**src/rtl/tia_audio_pkg.sv**
```systemverilog
// Shared constants for the TIA audio block:
// register map, AUDC modes, LFSR seeds/taps.
package tia_audio_pkg;

  localparam logic [2:0] ADDR_AUDC0 = 3'd0;
  localparam logic [2:0] ADDR_AUDC1 = 3'd1;
  localparam logic [2:0] ADDR_AUDF0 = 3'd2;
  localparam logic [2:0] ADDR_AUDF1 = 3'd3;
  localparam logic [2:0] ADDR_AUDV0 = 3'd4;
  localparam logic [2:0] ADDR_AUDV1 = 3'd5;

  typedef enum logic [3:0] {
    MODE_SET     = 4'd0,
    MODE_POLY4   = 4'd1,
    MODE_D31_P4  = 4'd2,
    MODE_P5_P4   = 4'd3,
    MODE_SQ_A    = 4'd4,
    MODE_SQ_B    = 4'd5,
    MODE_DUTY_A  = 4'd6,
    MODE_POLY5_A = 4'd7,
    MODE_POLY9   = 4'd8,
    MODE_POLY5_B = 4'd9,
    MODE_DUTY_B  = 4'd10,
    MODE_SET_B   = 4'd11,
    MODE_DIV6_A  = 4'd12,
    MODE_DIV6_B  = 4'd13,
    MODE_DIV93   = 4'd14,
    MODE_P5DIV6  = 4'd15
  } audc_e;

  localparam logic [3:0] P4_SEED = 4'hF;
  localparam logic [4:0] P5_SEED = 5'h1F;
  localparam logic [8:0] P9_SEED = 9'h1FF;

  // Feedback is p[0] ^ p[TAP]
  localparam int P4_TAP = 1;
  localparam int P5_TAP = 2;
  localparam int P9_TAP = 4;

  localparam logic [4:0] DUTY_TH = 5'd18;

endpackage

```
**src/rtl/tia_audio_channel.sv**
```systemverilog
// One TIA audio channel: divider, LFSRs,
// aux counters and AUDC mode output.
module tia_audio_channel
  import tia_audio_pkg::*;
(
  input  logic       Clk,
  input  logic       Reset,
  input  logic       tick_i,
  input  logic [3:0] audc_i,
  input  logic [4:0] audf_i,
  input  logic [3:0] audv_i,
  output logic [3:0] amp_o
);

  logic [4:0] div_q, div_d;
  logic [1:0] d3_q, d3_d, d3_n;
  logic [4:0] d31_q, d31_d, d31_n;
  logic [3:0] p4_q, p4_d, p4_n;
  logic [4:0] p5_q, p5_d, p5_n;
  logic [8:0] p9_q, p9_d, p9_n;
  logic       out_q, out_d;
  logic       step;
  logic       p4_adv;
  audc_e      mode;

  assign mode  = audc_e'(audc_i);
  assign step  = tick_i && (div_q == audf_i);
  assign d3_n  = (d3_q == 2'd2) ? 2'd0 : d3_q + 2'd1;
  assign d31_n = (d31_q == 5'd30) ? 5'd0
                                  : d31_q + 5'd1;
  assign p4_n  = {p4_q[0] ^ p4_q[P4_TAP], p4_q[3:1]};
  assign p5_n  = {p5_q[0] ^ p5_q[P5_TAP], p5_q[4:1]};
  assign p9_n  = {p9_q[0] ^ p9_q[P9_TAP], p9_q[8:1]};

  always_comb begin
    p4_adv = 1'b1;
    case (mode)
      MODE_D31_P4: p4_adv = (d31_n == 5'd0);
      MODE_P5_P4:  p4_adv = p5_n[0];
      default:     p4_adv = 1'b1;
    endcase
  end

  always_comb begin
    div_d = div_q;
    d3_d  = d3_q;
    d31_d = d31_q;
    p4_d  = p4_q;
    p5_d  = p5_q;
    p9_d  = p9_q;
    out_d = out_q;
    if (tick_i)
      div_d = step ? 5'd0 : div_q + 5'd1;
    if (step) begin
      d3_d  = d3_n;
      d31_d = d31_n;
      p5_d  = p5_n;
      p9_d  = p9_n;
      if (p4_adv)
        p4_d = p4_n;
      case (mode)
        MODE_SET, MODE_SET_B:
          out_d = 1'b1;
        MODE_POLY4, MODE_D31_P4, MODE_P5_P4:
          out_d = p4_d[0];
        MODE_SQ_A, MODE_SQ_B:
          out_d = ~out_q;
        MODE_DUTY_A, MODE_DUTY_B:
          out_d = (d31_n < DUTY_TH);
        MODE_POLY5_A, MODE_POLY5_B:
          out_d = p5_n[0];
        MODE_POLY9:
          out_d = p9_n[0];
        MODE_DIV6_A, MODE_DIV6_B:
          out_d = out_q ^ (d3_n == 2'd0);
        MODE_DIV93:
          out_d = out_q ^ (d31_n == 5'd0);
        MODE_P5DIV6:
          out_d = out_q ^ ((d3_n == 2'd0) && p5_n[0]);
        default:
          out_d = out_q;
      endcase
    end
  end

  always_ff @(posedge Clk or posedge Reset) begin
    if (Reset) begin
      div_q <= '0;
      d3_q  <= '0;
      d31_q <= '0;
      p4_q  <= P4_SEED;
      p5_q  <= P5_SEED;
      p9_q  <= P9_SEED;
      out_q <= 1'b0;
    end else begin
      div_q <= div_d;
      d3_q  <= d3_d;
      d31_q <= d31_d;
      p4_q  <= p4_d;
      p5_q  <= p5_d;
      p9_q  <= p9_d;
      out_q <= out_d;
    end
  end

  assign amp_o = out_q ? audv_i : 4'd0;

endmodule

```
**src/rtl/tia_audio.sv**
```systemverilog
// Two-channel TIA audio: register file,
// two channel generators and the mixer.
module tia_audio
  import tia_audio_pkg::*;
(
  input  logic       Clk,
  input  logic       Reset,
  input  logic       AudTick,
  input  logic       WrEn,
  input  logic [2:0] WrAddr,
  input  logic [4:0] WrData,
  output logic [4:0] AudioOut
);

  logic [3:0] audc0_q, audc0_d, audc1_q, audc1_d;
  logic [4:0] audf0_q, audf0_d, audf1_q, audf1_d;
  logic [3:0] audv0_q, audv0_d, audv1_q, audv1_d;
  logic [3:0] amp0, amp1;
  logic [4:0] mix_q, mix_d;

  always_comb begin
    audc0_d = audc0_q;
    audc1_d = audc1_q;
    audf0_d = audf0_q;
    audf1_d = audf1_q;
    audv0_d = audv0_q;
    audv1_d = audv1_q;
    if (WrEn) begin
      case (WrAddr)
        ADDR_AUDC0: audc0_d = WrData[3:0];
        ADDR_AUDC1: audc1_d = WrData[3:0];
        ADDR_AUDF0: audf0_d = WrData;
        ADDR_AUDF1: audf1_d = WrData;
        ADDR_AUDV0: audv0_d = WrData[3:0];
        ADDR_AUDV1: audv1_d = WrData[3:0];
        default: ;
      endcase
    end
  end

  always_ff @(posedge Clk or posedge Reset) begin
    if (Reset) begin
      audc0_q <= '0;
      audc1_q <= '0;
      audf0_q <= '0;
      audf1_q <= '0;
      audv0_q <= '0;
      audv1_q <= '0;
    end else begin
      audc0_q <= audc0_d;
      audc1_q <= audc1_d;
      audf0_q <= audf0_d;
      audf1_q <= audf1_d;
      audv0_q <= audv0_d;
      audv1_q <= audv1_d;
    end
  end

  // Channels see the pre-write registers on a
  // write/tick collision.
  tia_audio_channel u_ch0 (
    .Clk    (Clk),
    .Reset  (Reset),
    .tick_i (AudTick),
    .audc_i (audc0_q),
    .audf_i (audf0_q),
    .audv_i (audv0_q),
    .amp_o  (amp0)
  );

  tia_audio_channel u_ch1 (
    .Clk    (Clk),
    .Reset  (Reset),
    .tick_i (AudTick),
    .audc_i (audc1_q),
    .audf_i (audf1_q),
    .audv_i (audv1_q),
    .amp_o  (amp1)
  );

  assign mix_d = {1'b0, amp0} + {1'b0, amp1};

  always_ff @(posedge Clk or posedge Reset) begin
    if (Reset) mix_q <= '0;
    else       mix_q <= mix_d;
  end

  assign AudioOut = mix_q;

endmodule

```
**config.mk**
```make
export PLATFORM = ihp-sg13g2
export DESIGN_NAME = tia_audio
export DESIGN_NICKNAME = d
export VERILOG_FILES = /design/src/rtl/tia_audio_pkg.sv /design/src/rtl/tia_audio_channel.sv /design/src/rtl/tia_audio.sv
export SDC_FILE = /design/constraint.sdc
export NUM_CORES = 1
export LEC_CHECK = 0
export BUFFER_PORTS_ARGS = -buffer_cell sg13g2_buf_2
export CAP_MARGIN = 20
export CORE_MARGIN = 25
export CORE_UTILIZATION = 57
export DETAILED_ROUTE_END_ITERATION = 6
export GPL_ROUTABILITY_DRIVEN = 0
export GPL_TIMING_DRIVEN = 0
export PLACE_DENSITY = 0.77
export SLEW_MARGIN = 20
export SYNTH_ARGS = -nofsm -noshare
export SYNTH_HDL_FRONTEND = slang
export SYNTH_SLANG_ARGS = --single-unit
```
**constraint.sdc**
```tcl
create_clock -name Clk -period 2.15 [get_ports Clk]
set_input_delay 0.1075 -clock Clk [delete_from_list [all_inputs] [get_ports Clk]]
set_output_delay 0.1075 -clock Clk [all_outputs]
set_load 0.005 [all_outputs]
```
**ihp-sg13g2_excerpts/config.mk**
```make
# Excerpt of ihp-sg13g2/config.mk
# The design's config.mk overrides what is set with ?=.
export DONT_USE_CELLS += \
sg13g2_lgcp_1 \
sg13g2_sighold \
sg13g2_slgcp_1 \
sg13g2_dfrbp_2
export IO_PLACER_V ?= Metal2
export IO_PLACER_H ?= Metal3
export CORE_MARGIN ?= 17.5
export PLACE_DENSITY ?= 0.65
export MIN_ROUTING_LAYER    ?= Metal2
export MAX_ROUTING_LAYER    ?= Metal5
```
**ihp-sg13g2_excerpts/tech.lef**
```lef
# Excerpt of ihp-sg13g2/lef/sg13g2_tech.lef
LAYER Metal2
  TYPE ROUTING ;
  DIRECTION VERTICAL ;
  PITCH 0.48 ;
  WIDTH 0.20 ;
END Metal2
LAYER Metal3
  TYPE ROUTING ;
  DIRECTION HORIZONTAL ;
  PITCH 0.42 ;
  WIDTH 0.20 ;
END Metal3
LAYER Metal4
  TYPE ROUTING ;
  DIRECTION VERTICAL ;
  PITCH 0.48 ;
  WIDTH 0.20 ;
END Metal4
LAYER Metal5
  TYPE ROUTING ;
  DIRECTION HORIZONTAL ;
  PITCH 0.42 ;
  WIDTH 0.20 ;
END Metal5
# Excerpt of ihp-sg13g2/lef/sg13g2_stdcell.lef
SITE CoreSite
  CLASS CORE ;
  SIZE 0.48 BY 3.78 ;
END CoreSite
```
**ihp-sg13g2_excerpts/setRC.tcl**
```tcl
# Excerpt of ihp-sg13g2/setRC.tcl
# Resistance in kohm and capacitance in pF, per um of wire. Final timing uses extracted values instead.
set_layer_rc -layer Metal2 -resistance 2.53519E-03 -capacitance 1.69121E-04
set_layer_rc -layer Metal3 -resistance 1.54329E-03 -capacitance 1.82832E-04
set_layer_rc -layer Metal4 -resistance 6.31424E-04 -capacitance 1.66454E-04
set_layer_rc -layer Metal5 -resistance 6.84051E-04 -capacitance 8.57431E-05
set_wire_rc -signal -resistance 2.07259E-03 -capacitance 1.73072E-04
set_wire_rc -clock -resistance 2.48603E-03 -capacitance 1.44812E-04
```
**ihp-sg13g2_excerpts/cells.lib**
```liberty
/* Parts of the Liberty data used for synthesis and timing (excerpt, values as in the source). It
   holds, for a selection of cell families, the type with the most instances after synthesis. It
   also covers part of the worst setup path after synthesis. Some of that path's arcs have their
   delay table, with only the index points near the path's slews and loads. Where several tables fit
   an arc's edges, the slowest sets its delay; tables that set no delay on this path are left out.
   Everything else is left out. */
/* ihp-sg13g2/lib/sg13g2_stdcell_typ_1p20V_25C.lib */
library (sg13g2_stdcell_typ_1p20V_25C) {
  delay_model : table_lookup;
  capacitive_load_unit (1,pf);
  leakage_power_unit : "1pW";
  time_unit : "1ns";
  voltage_unit : "1V";
  input_threshold_pct_fall : 50;
  input_threshold_pct_rise : 50;
  nom_temperature : 25;
  nom_voltage : 1.2;
  output_threshold_pct_fall : 50;
  output_threshold_pct_rise : 50;
  slew_lower_threshold_pct_fall : 20;
  slew_lower_threshold_pct_rise : 20;
  slew_upper_threshold_pct_fall : 80;
  slew_upper_threshold_pct_rise : 80;
  operating_conditions (sg13g2_stdcell_typ_1p20V_25C) {
    process : 1;
    temperature : 25;
    voltage : 1.2;
  }
  lu_table_template (TIMING_DELAY_7x7ds1) {
    variable_1 : input_net_transition;
    variable_2 : total_output_net_capacitance;
  }
  cell (sg13g2_and3_1) {
    area : 12.7008;
    pin (X) {
      direction : "output";
      function : "(A*B*C)";
      max_capacitance : 0.3;
      timing () {
        related_pin : "B";
        timing_sense : positive_unate;
        timing_type : combinational;
        cell_rise (TIMING_DELAY_7x7ds1) {
          index_1 ("0.0966, 0.174");
          index_2 ("0.001, 0.0234, 0.039");
          values ( \
            "0.129781, 0.205969, 0.250111", \
            "0.152556, 0.230409, 0.27465" \
          );
        }
      }
    }
    pin (A) {
      direction : "input";
      capacitance : 0.00253572;
    }
    pin (B) {
      direction : "input";
      capacitance : 0.00251441;
    }
    pin (C) {
      direction : "input";
      capacitance : 0.00252248;
    }
  }
  cell (sg13g2_buf_8) {
    area : 23.5872;
    pin (X) {
      direction : "output";
      function : "A";
      max_capacitance : 2.4;
      timing () {
        related_pin : "A";
        timing_sense : positive_unate;
        timing_type : combinational;
        cell_rise (TIMING_DELAY_7x7ds1) {
          index_1 ("0.0186, 0.0966");
          index_2 ("0.001, 0.1872");
          values ( \
            "0.0558704, 0.128711", \
            "0.0936785, 0.167695" \
          );
        }
      }
    }
    pin (A) {
      direction : "input";
      capacitance : 0.00856578;
    }
  }
  cell (sg13g2_dfrbpq_1) {
    area : 48.9888;
    cell_leakage_power : 510.516;
    pin (Q) {
      direction : "output";
      function : "IQ";
      max_capacitance : 0.3;
      timing () {
        related_pin : "CLK";
        timing_sense : non_unate;
        timing_type : rising_edge;
        cell_fall (TIMING_DELAY_7x7ds1) {
          index_1 ("0.0186, 0.0966");
          index_2 ("0.001, 0.0234, 0.039");
          values ( \
            "0.154285, 0.209118, 0.243731", \
            "0.191894, 0.246853, 0.281603" \
          );
        }
      }
    }
    pin (CLK) {
      direction : "input";
      capacitance : 0.00276968;
    }
    pin (D) {
      direction : "input";
      capacitance : 0.00141962;
    }
    pin (RESET_B) {
      direction : "input";
      capacitance : 0.00508666;
    }
    ff (IQ,IQN) {
      clear : "RESET_B'";
      clocked_on : "CLK";
      next_state : "D";
    }
  }
  cell (sg13g2_mux2_1) {
    area : 18.144;
    cell_leakage_power : 246.339;
    pin (X) {
      direction : "output";
      function : "(!S*A0)+(S*A1)";
      max_capacitance : 0.3;
      timing () {
        related_pin : "S";
        timing_sense : negative_unate;
        timing_type : combinational;
        when : "(A0 * !A1)";
        cell_rise (TIMING_DELAY_7x7ds1) {
          index_1 ("0.0186, 0.0966");
          index_2 ("0.001, 0.0234, 0.039");
          values ( \
            "0.115562, 0.184804, 0.228487", \
            "0.148863, 0.218209, 0.261906" \
          );
        }
      }
    }
    pin (A0) {
      direction : "input";
      capacitance : 0.00278055;
    }
    pin (A1) {
      direction : "input";
      capacitance : 0.00288461;
    }
    pin (S) {
      direction : "input";
      capacitance : 0.00505031;
    }
  }
  cell (sg13g2_nand2_1) {
    area : 7.2576;
    cell_leakage_power : 81.2456;
    pin (Y) {
      direction : "output";
      function : "!(A*B)";
      max_capacitance : 0.3;
    }
    pin (A) {
      direction : "input";
      capacitance : 0.00288593;
    }
    pin (B) {
      direction : "input";
      capacitance : 0.00297812;
    }
  }
  cell (sg13g2_nand4_1) {
    area : 10.8864;
    pin (Y) {
      direction : "output";
      function : "!(A*B*C*D)";
      max_capacitance : 0.3;
      timing () {
        related_pin : "D";
        timing_sense : negative_unate;
        timing_type : combinational;
        cell_fall (TIMING_DELAY_7x7ds1) {
          index_1 ("0.0186, 0.0966");
          index_2 ("0.001, 0.0234");
          values ( \
            "0.0829563, 0.26089", \
            "0.108794, 0.289985" \
          );
        }
      }
    }
    pin (A) {
      direction : "input";
      capacitance : 0.00287103;
    }
    pin (B) {
      direction : "input";
      capacitance : 0.00301034;
    }
    pin (C) {
      direction : "input";
      capacitance : 0.00302907;
    }
    pin (D) {
      direction : "input";
      capacitance : 0.00299934;
    }
  }
  cell (sg13g2_nor2_1) {
    area : 7.2576;
    cell_leakage_power : 82.9235;
    pin (Y) {
      direction : "output";
      function : "!(A+B)";
      max_capacitance : 0.3;
    }
    pin (A) {
      direction : "input";
      capacitance : 0.00304068;
    }
    pin (B) {
      direction : "input";
      capacitance : 0.00291906;
    }
  }
  cell (sg13g2_o21ai_1) {
    area : 9.072;
    cell_leakage_power : 126.64;
    pin (Y) {
      direction : "output";
      function : "!((A1+A2)*B1)";
      max_capacitance : 0.3;
    }
    pin (A1) {
      direction : "input";
      capacitance : 0.00337155;
    }
    pin (A2) {
      direction : "input";
      capacitance : 0.0033406;
    }
    pin (B1) {
      direction : "input";
      capacitance : 0.00320963;
    }
  }
  cell (sg13g2_xor2_1) {
    area : 14.5152;
    pin (X) {
      direction : "output";
      function : "(A^B)";
      max_capacitance : 0.3;
      timing () {
        related_pin : "A";
        timing_sense : positive_unate;
        timing_type : combinational;
        when : "!B";
        cell_fall (TIMING_DELAY_7x7ds1) {
          index_1 ("0.0186, 0.0966");
          index_2 ("0.001, 0.0234");
          values ( \
            "0.0876569, 0.14919", \
            "0.116582, 0.179129" \
          );
        }
      }
    }
    pin (A) {
      direction : "input";
      capacitance : 0.00574527;
    }
    pin (B) {
      direction : "input";
      capacitance : 0.00513561;
    }
  }
}
```
Word level (Yosys, flattened, before mapping)
Cells that the tools add are included.
{"block": "op_classes", "mul": 0, "eq_ne": 41, "muxes": 14, "n_div": 0, "n_bitwise": 14, "reduce_logical": 31, "shifts": 0, "n_lt_le_gt_ge": 2, "add_sub_neg": 7}
{"operator": "4-bit equality test (second input constant)", "n": 16}
{"operator": "4-bit by 3-bit equality test with 1-bit output (second input constant)", "n": 8}
{"operator": "5-bit by 1-bit adder with 5-bit output (second input constant)", "n": 4}
{"operator": "5-bit two-way mux", "n": 4}
{"operator": "2-bit OR reduction", "n": 10}
{"operator": "1-bit case mux with 9 select lines", "n": 2}
{"operator": "4-bit by 2-bit equality test with 1-bit output (second input constant)", "n": 4}
{"operator": "2-bit AND reduction", "n": 8}
{"operator": "1-bit XOR", "n": 12}
{"operator": "5-bit equality test", "n": 2}
{"operator": "5-bit equality test (second input constant)", "n": 2}
{"operator": "5-bit zero test", "n": 2}
{"operator": "5-bit less-than comparator (second input constant)", "n": 2}
{"operator": "4-bit by 1-bit equality test with 1-bit output (second input constant)", "n": 2}
{"operator": "4-bit zero test", "n": 2}
{"operator": "4-bit two-way mux", "n": 2}
{"operator": "3-bit by 2-bit equality test with 1-bit output (second input constant)", "n": 2}
{"operator": "3-bit equality test (second input constant)", "n": 2}
{"operator": "3-bit OR reduction", "n": 2}
{"operator": "4-bit by 4-bit adder with 5-bit output", "n": 1}
{"operator": "2-bit by 1-bit adder with 2-bit output (second input constant)", "n": 2}
{"operator": "2-bit equality test (second input constant)", "n": 2}
{"operator": "1-bit logical AND", "n": 4}
{"operator": "2-bit zero test", "n": 2}
{"operator": "6 further kinds", "n": 10}
{"block": "totals", "inputBits": 12, "rom_bits": 0, "out_inout_bits": 5, "ramBits": 0, "ff_bits": 93, "latchBits": 0, "memories": 0}

Longest topological paths before layout
{"block": "depth", "word_depth": 6, "ltp_mapped": 7}

Modules after synthesis
From an unflattened synthesis, not the netlist that was laid out.
{"block": "hier_totals", "hier_cells": 381, "area_unflattened_um2": 8048.6}
{"module": "tia_audio_channel", "area_per_inst_um2": 2872.2, "instances": 2, "cells_each": 146, "seq_area_each_um2": 1518.7}
{"module": "tia_audio", "area_per_inst_um2": 2304.3, "instances": 1, "cells_each": 89, "seq_area_each_um2": 1518.7}

Worst setup path after synthesis
OpenSTA, ideal clock, no wires.
{"block": "synth_timing", "kind": "flip-flop to flip-flop", "from": "register u_ch0.div_q[0]", "to": "register u_ch0.d31_q[4]", "setup_ns": 0.118, "arrival_time_ns": 0.977, "required_ns": 2.032, "path_buffers": 1, "path_stages_with_launch": 7, "slack_ns": 1.055, "cell_sequence": "dfrbpq_1 -> xor2_1 -> nor4_2 -> and3_1 -> buf_8 -> nand4_1 -> mux2_1"}
{"block": "synth_between", "elab_chain_len": 2}
{"item": "from (decl)", "line": "tia_audio_channel.sv:15", "text": "logic [4:0] div_q, div_d;"}
{"item": "from (signal assigned)", "line": "tia_audio_channel.sv:96", "text": "div_q <= div_d;"}
{"item": "5-bit equality test", "line": "tia_audio_channel.sv:27", "text": "assign step = tick_i && (div_q == audf_i);"}
{"item": "1-bit logical AND", "line": "tia_audio_channel.sv:27"}
{"item": "to (signal assigned)", "line": "tia_audio_channel.sv:90", "text": "d31_q <= '0;"}
{"item": "to (signal assigned)", "line": "tia_audio_channel.sv:98", "text": "d31_q <= d31_d;"}
{"item": "to (decl)", "line": "tia_audio_channel.sv:17", "text": "logic [4:0] d31_q, d31_d, d31_n;"}
No other way between the ends.
A chain may end at the register's enable or synchronous reset.

Worst setup path after layout
{"block": "layout_timing", "from": "register u_ch1.div_q[2]", "to": "register u_ch1.p9_q[8]"}
{"block": "layout_between", "elab_chain_len": 2}
{"item": "from (decl)", "line": "tia_audio_channel.sv:15"}
{"item": "from (signal assigned)", "line": "tia_audio_channel.sv:96"}
{"item": "5-bit equality test", "line": "tia_audio_channel.sv:27"}
{"item": "1-bit logical AND", "line": "tia_audio_channel.sv:27"}
{"item": "to (signal assigned)", "line": "tia_audio_channel.sv:101", "text": "p9_q <= p9_d;"}
{"item": "to (decl)", "line": "tia_audio_channel.sv:20", "text": "logic [8:0] p9_q, p9_d, p9_n;"}
No other way between the ends.

Cells and area after synthesis, for the excerpt's cell types
{"cell": "dfrbpq_1", "n": 93, "total_area_um2": 4556.0}
{"cell": "mux2_1", "n": 66, "total_area_um2": 1197.5}
{"cell": "o21ai_1", "n": 26, "total_area_um2": 235.9}
{"cell": "nand2_1", "n": 23, "total_area_um2": 166.9}
{"cell": "nor2_1", "n": 20, "total_area_um2": 145.2}
{"cell": "xor2_1", "n": 14, "total_area_um2": 203.2}
{"cell": "buf_8", "n": 6, "total_area_um2": 141.5}
{"cell": "nand4_1", "n": 5, "total_area_um2": 54.4}
{"cell": "and3_1", "n": 4, "total_area_um2": 50.8}
{"cell": "types not in the excerpt (20)", "n": 144, "total_area_um2": 1480.3}
{"cell": "total", "n": 401, "total_area_um2": 8231.7}

Worst setup path after synthesis, arc by arc
OpenSTA, ideal clock, no wires.
{"block": "synth_launch", "kind": "flip-flop to flip-flop", "launch_clk_at_ns": 0.0000}
{"cell": "dfrbpq_1", "arc": "CLK -> Q", "edges": "rise -> fall", "in_slew_ns": 0.0000, "output_load_pF": 0.0194, "cell_delay_ns": 0.1904, "out_arrival_ns": 0.1904}
{"cell": "xor2_1", "arc": "A -> X", "edges": "fall -> fall", "in_slew_ns": 0.0673, "output_load_pF": 0.0058, "cell_delay_ns": 0.1191, "out_arrival_ns": 0.3095}
{"cell": "nor4_2", "arc": "A -> Y", "edges": "fall -> rise", "in_slew_ns": 0.0610, "output_load_pF": 0.0057, "cell_delay_ns": 0.1531, "out_arrival_ns": 0.4626}
{"cell": "and3_1", "arc": "B -> X", "edges": "rise -> rise", "in_slew_ns": 0.1126, "output_load_pF": 0.0087, "cell_delay_ns": 0.1608, "out_arrival_ns": 0.6234}
{"cell": "buf_8", "arc": "A -> X", "edges": "rise -> rise", "in_slew_ns": 0.0549, "output_load_pF": 0.0293, "cell_delay_ns": 0.0846, "out_arrival_ns": 0.7081}
{"cell": "nand4_1", "arc": "D -> Y", "edges": "rise -> fall", "in_slew_ns": 0.0296, "output_load_pF": 0.0050, "cell_delay_ns": 0.1185, "out_arrival_ns": 0.8266}
{"cell": "mux2_1", "arc": "S -> X", "edges": "fall -> rise", "in_slew_ns": 0.0966, "output_load_pF": 0.0014, "cell_delay_ns": 0.1501, "out_arrival_ns": 0.9767}
{"block": "synth_capture", "arrival_time_ns": 0.9767, "required_ns": 2.0320, "slack_ns": 1.0552}

==> flow_metrics.env <==
export IMPL_hold_start="WrData[1]"
export IMPL_vias_per_cell=6.47
export IMPL_synth_seq_area_share_pct=55.3
export IMPL_setup_violations_final=0
export IMPL_crit_fanout=8
export IMPL_antenna_found_initial=0
export IMPL_grt_remaining_overflow=0
export IMPL_finClkSkew_ps=3.72
export IMPL_timing_slew_headroom_pct=88.2
export IMPL_clock_path_buffers=2
export IMPL_r2r_worst_path_cells=8
export IMPL_start_util_pct=58.8
export IMPL_cap_violations=0
export IMPL_placedCellCount=445
export IMPL_io_pins=17
export IMPL_hold_violations=0
export IMPL_power_density_nw_per_um2=591
export IMPL_ant_nets=0
export IMPL_p_leak_nw=374
export IMPL_synth_nets=413
export IMPL_num_rows=31
export IMPL_p_comb_share_pct=20.3
export IMPL_synthSimpleGateAreaFrac_pct=13.0
export IMPL_layout_cells_non_filler=467
export IMPL_timing_critical_path_from="u_ch1.div_q[2]"
export IMPL_dieArea_sq_um=29000
export IMPL_fmax_mhz=630
export IMPL_p_int_mw=4.20
export IMPL_cp_top_family="buffers and inverters"
export IMPL_crit_arrival_ps=1810
export IMPL_synth_distinct_cells=29
export IMPL_fill_cells=646
export IMPL_n_antenna_cell=0
export IMPL_drt_pass1_iterations=4
export IMPL_min_path_type="in -> reg"
export IMPL_synth_compound_area_share_pct=6.41
export IMPL_num_vias=3020
export IMPL_r2r_start="u_ch1.div_q[2]"
export IMPL_synth_comb_area_leader="multiplexers"
export IMPL_drtIter0Drc=153
export IMPL_nWellTaps=0
export IMPL_crit_buf_inv=4
export IMPL_p_sw_mw=1.13
export IMPL_htreeDepth=4
export IMPL_cts_made_buffers=17
export IMPL_ctsResizeCount=0
export IMPL_grt_pass1_vias=3118
export IMPL_syn2layout_area_growth_pct=9.57
export IMPL_yosysWarningCount=1
export IMPL_violations="max-fanout violations"
export IMPL_detail_route_wirelength_mm=11.7
export IMPL_synth_avg_cell_area_sq_um=20.5
export IMPL_drv_fanout=1
export IMPL_min_period_over_period_pct=73.9
export IMPL_root_buffer="buf_4"
export IMPL_grt_max_degree=17
export IMPL_critPathLaunchType="flip-flop"
export IMPL_cp_slowest_cell="dfrbpq_1"
export IMPL_grtUsageTotal_pct=5.81
export IMPL_cp_end_kind="flip-flop"
export IMPL_worstMarginPinSlew_ps=297
export IMPL_path_clk_slew_ps=40
export IMPL_syn_inst=401
export IMPL_core_area_sq_um=14000
export IMPL_port_buffer_count=15
export IMPL_clock_sinks=93
export IMPL_dp_hpwl_mm=8.82
export IMPL_total_power_mw=5.33
export IMPL_worstSetupPathType="reg -> reg"
export IMPL_maxSlewViolCount=0
export IMPL_chipHeight_microns=170
export IMPL_p_sw_share_pct=21.1
export IMPL_min_delay_path_depth=2
export IMPL_synth_area_sq_um=8230
export IMPL_routedWlPerCell_microns=25.0
export IMPL_drc=0
export IMPL_crit_top_cell="buf_1"
export IMPL_dieWidth_microns=170
export IMPL_drive_gt1_share_pct=12.0
export IMPL_worst_ir_drop_vdd_uv=9900
export IMPL_slowest_delay_ps=210
export IMPL_insertion_delay_ps=340
export IMPL_path_depth=8
export IMPL_worst_ep_required_time_ps=2370
export IMPL_cts_tree="done"
export IMPL_ys_ff_latch=93
export IMPL_nets=478
export IMPL_p_seq_share_pct=61.4
export IMPL_outcome="finished with violations"
export IMPL_clockPowerShare_pct=18.2
export IMPL_synth_xor_area_share_pct=5.29
export IMPL_synthMuxAreaShare_pct=14.5
export IMPL_period_needed_ps=1590
export IMPL_rsz0062_at_grt="no"
export IMPL_grt_pass1_wl_mm=19.3
export IMPL_path_cells="xor2_1 > nor4_2 > and3_1 > buf_4 > buf_1 > buf_8 > buf_1 > mux2_1"
==> repair_timing <==
action | in CTS | in global routing
setup buffers | 0 | 0
hold buffers | 2 | 0
endpoints found under the hold margin | 3 | 0
endpoints found under the setup margin | 0 | 0
==> cells by family after synthesis <==
group,Yosys count
mux,66
xor+xnor,30
buf+inv,45
flops,93
simple gates,114
compound gates,53
==> per-layer routing <==
| metal | track usage (%) | up-vias | routed length (microns) |
|---|---|---|---|
| Metal1 | - | 1597 | - |
| Metal2 | 15.4 | 1353 | 6470 |
| Metal3 | 8.52 | 68 | 4890 |
| Metal4 | 0.0625 | 2 | 311 |
| Metal5 | 0 | - | 1 |
==> cell type report <==
type	instances	area, sq um	share of cell area [%]
sequential	93	4560	50.5
multi-input combinational	263	3230	35.8
clock buffer	17	392	4.35
timing repair buffer	46	379	4.20
buffer	30	367	4.06
inverter	15	81.6	0.905
clock inverter	3	16.3	0.181
==> path summary, 6_finish.rpt <==
check                                 to  slack, ps
max                        u_ch1.p9_q[8]        560
min reg2reg                u_ch1.p5_q[1]        300
max reg2reg                u_ch1.p9_q[8]        560
max in group asynchronous  u_ch0.p9_q[0]       1230
min in group asynchronous     audf1_q[2]        280
min                           audc0_q[1]         20
==> placed cells by master, fill, tap and decap left out, types with 11 or more instances in the layout <==
cell type / instances
o21ai_1: 26
nand3_1: 12
buf_1: 40
buf_8: 22
dfrbpq_1: 93
xnor2_1: 16
a21oi_1: 13
nor2_1: 20
xor2_1: 14
and2_1: 11
inv_1: 18
mux2_1: 66
nand2_1: 23
buf_2: 23
==> Yosys cell counts (all sizes together) <==
library cell,instances,area [sq um]
a21o,4,50.8
a21oi,13,118
a221oi,4,58.1
a22oi,6,65.1
and2,11,99.8
and3,4,50.8
and4,6,87.1
buf,30,367
dfrbpq,93,4560
inv,15,81.6
mux2,66,1200
nand2,23,167
nand2b,4,36.3
nand3,12,109
nand3b,1,12.7
nand4,5,54.4
nor2,22,167
nor2b,6,54.4
nor3,9,81.6
nor4,8,120
o21ai,26,236
or2,3,27.2
xnor2,16,232
xor2,14,203
==> metrics by stage <==
stage,hold slack [ps],setup slack [ps],setup TNS [ps],area [sq um],util [%]
finish,17.8,562,0,9020,64.4
global route,1.69,436,0,9020,64.4
CTS,7.99,561,0,9020,64.4
detailed placement,291,580,0,8580,61.3
global placement,286,-320,-28890,8370,59.7
floorplan,237,230,0,8230,-
==> sequential cells by signal, indices dropped and copies added (netlist names), 5 cells and up <==
name         count
u_ch0.d31_q      5
audf0_q          5
AudioOut         5
audf1_q          5
u_ch0.p5_q       5
u_ch1.d31_q      5
u_ch1.div_q      5
u_ch1.p5_q       5
u_ch1.p9_q       9
u_ch0.p9_q       9
u_ch0.div_q      5
==> power by group through the flow <==
stage / clock network (mW) / logic (mW) / registers (mW)
after floorplan: 0 / 0.856 / 3.25
after global placement: 0 / 1.00 / 3.30
after detailed placement: 0 / 1.08 / 3.30
after CTS: 0.996 / 1.09 / 3.28
after global routing: 1.06 / 1.20 / 3.32
final: 0.972 / 1.08 / 3.27
No activity file was read; power rests on OpenSTA's default activity.
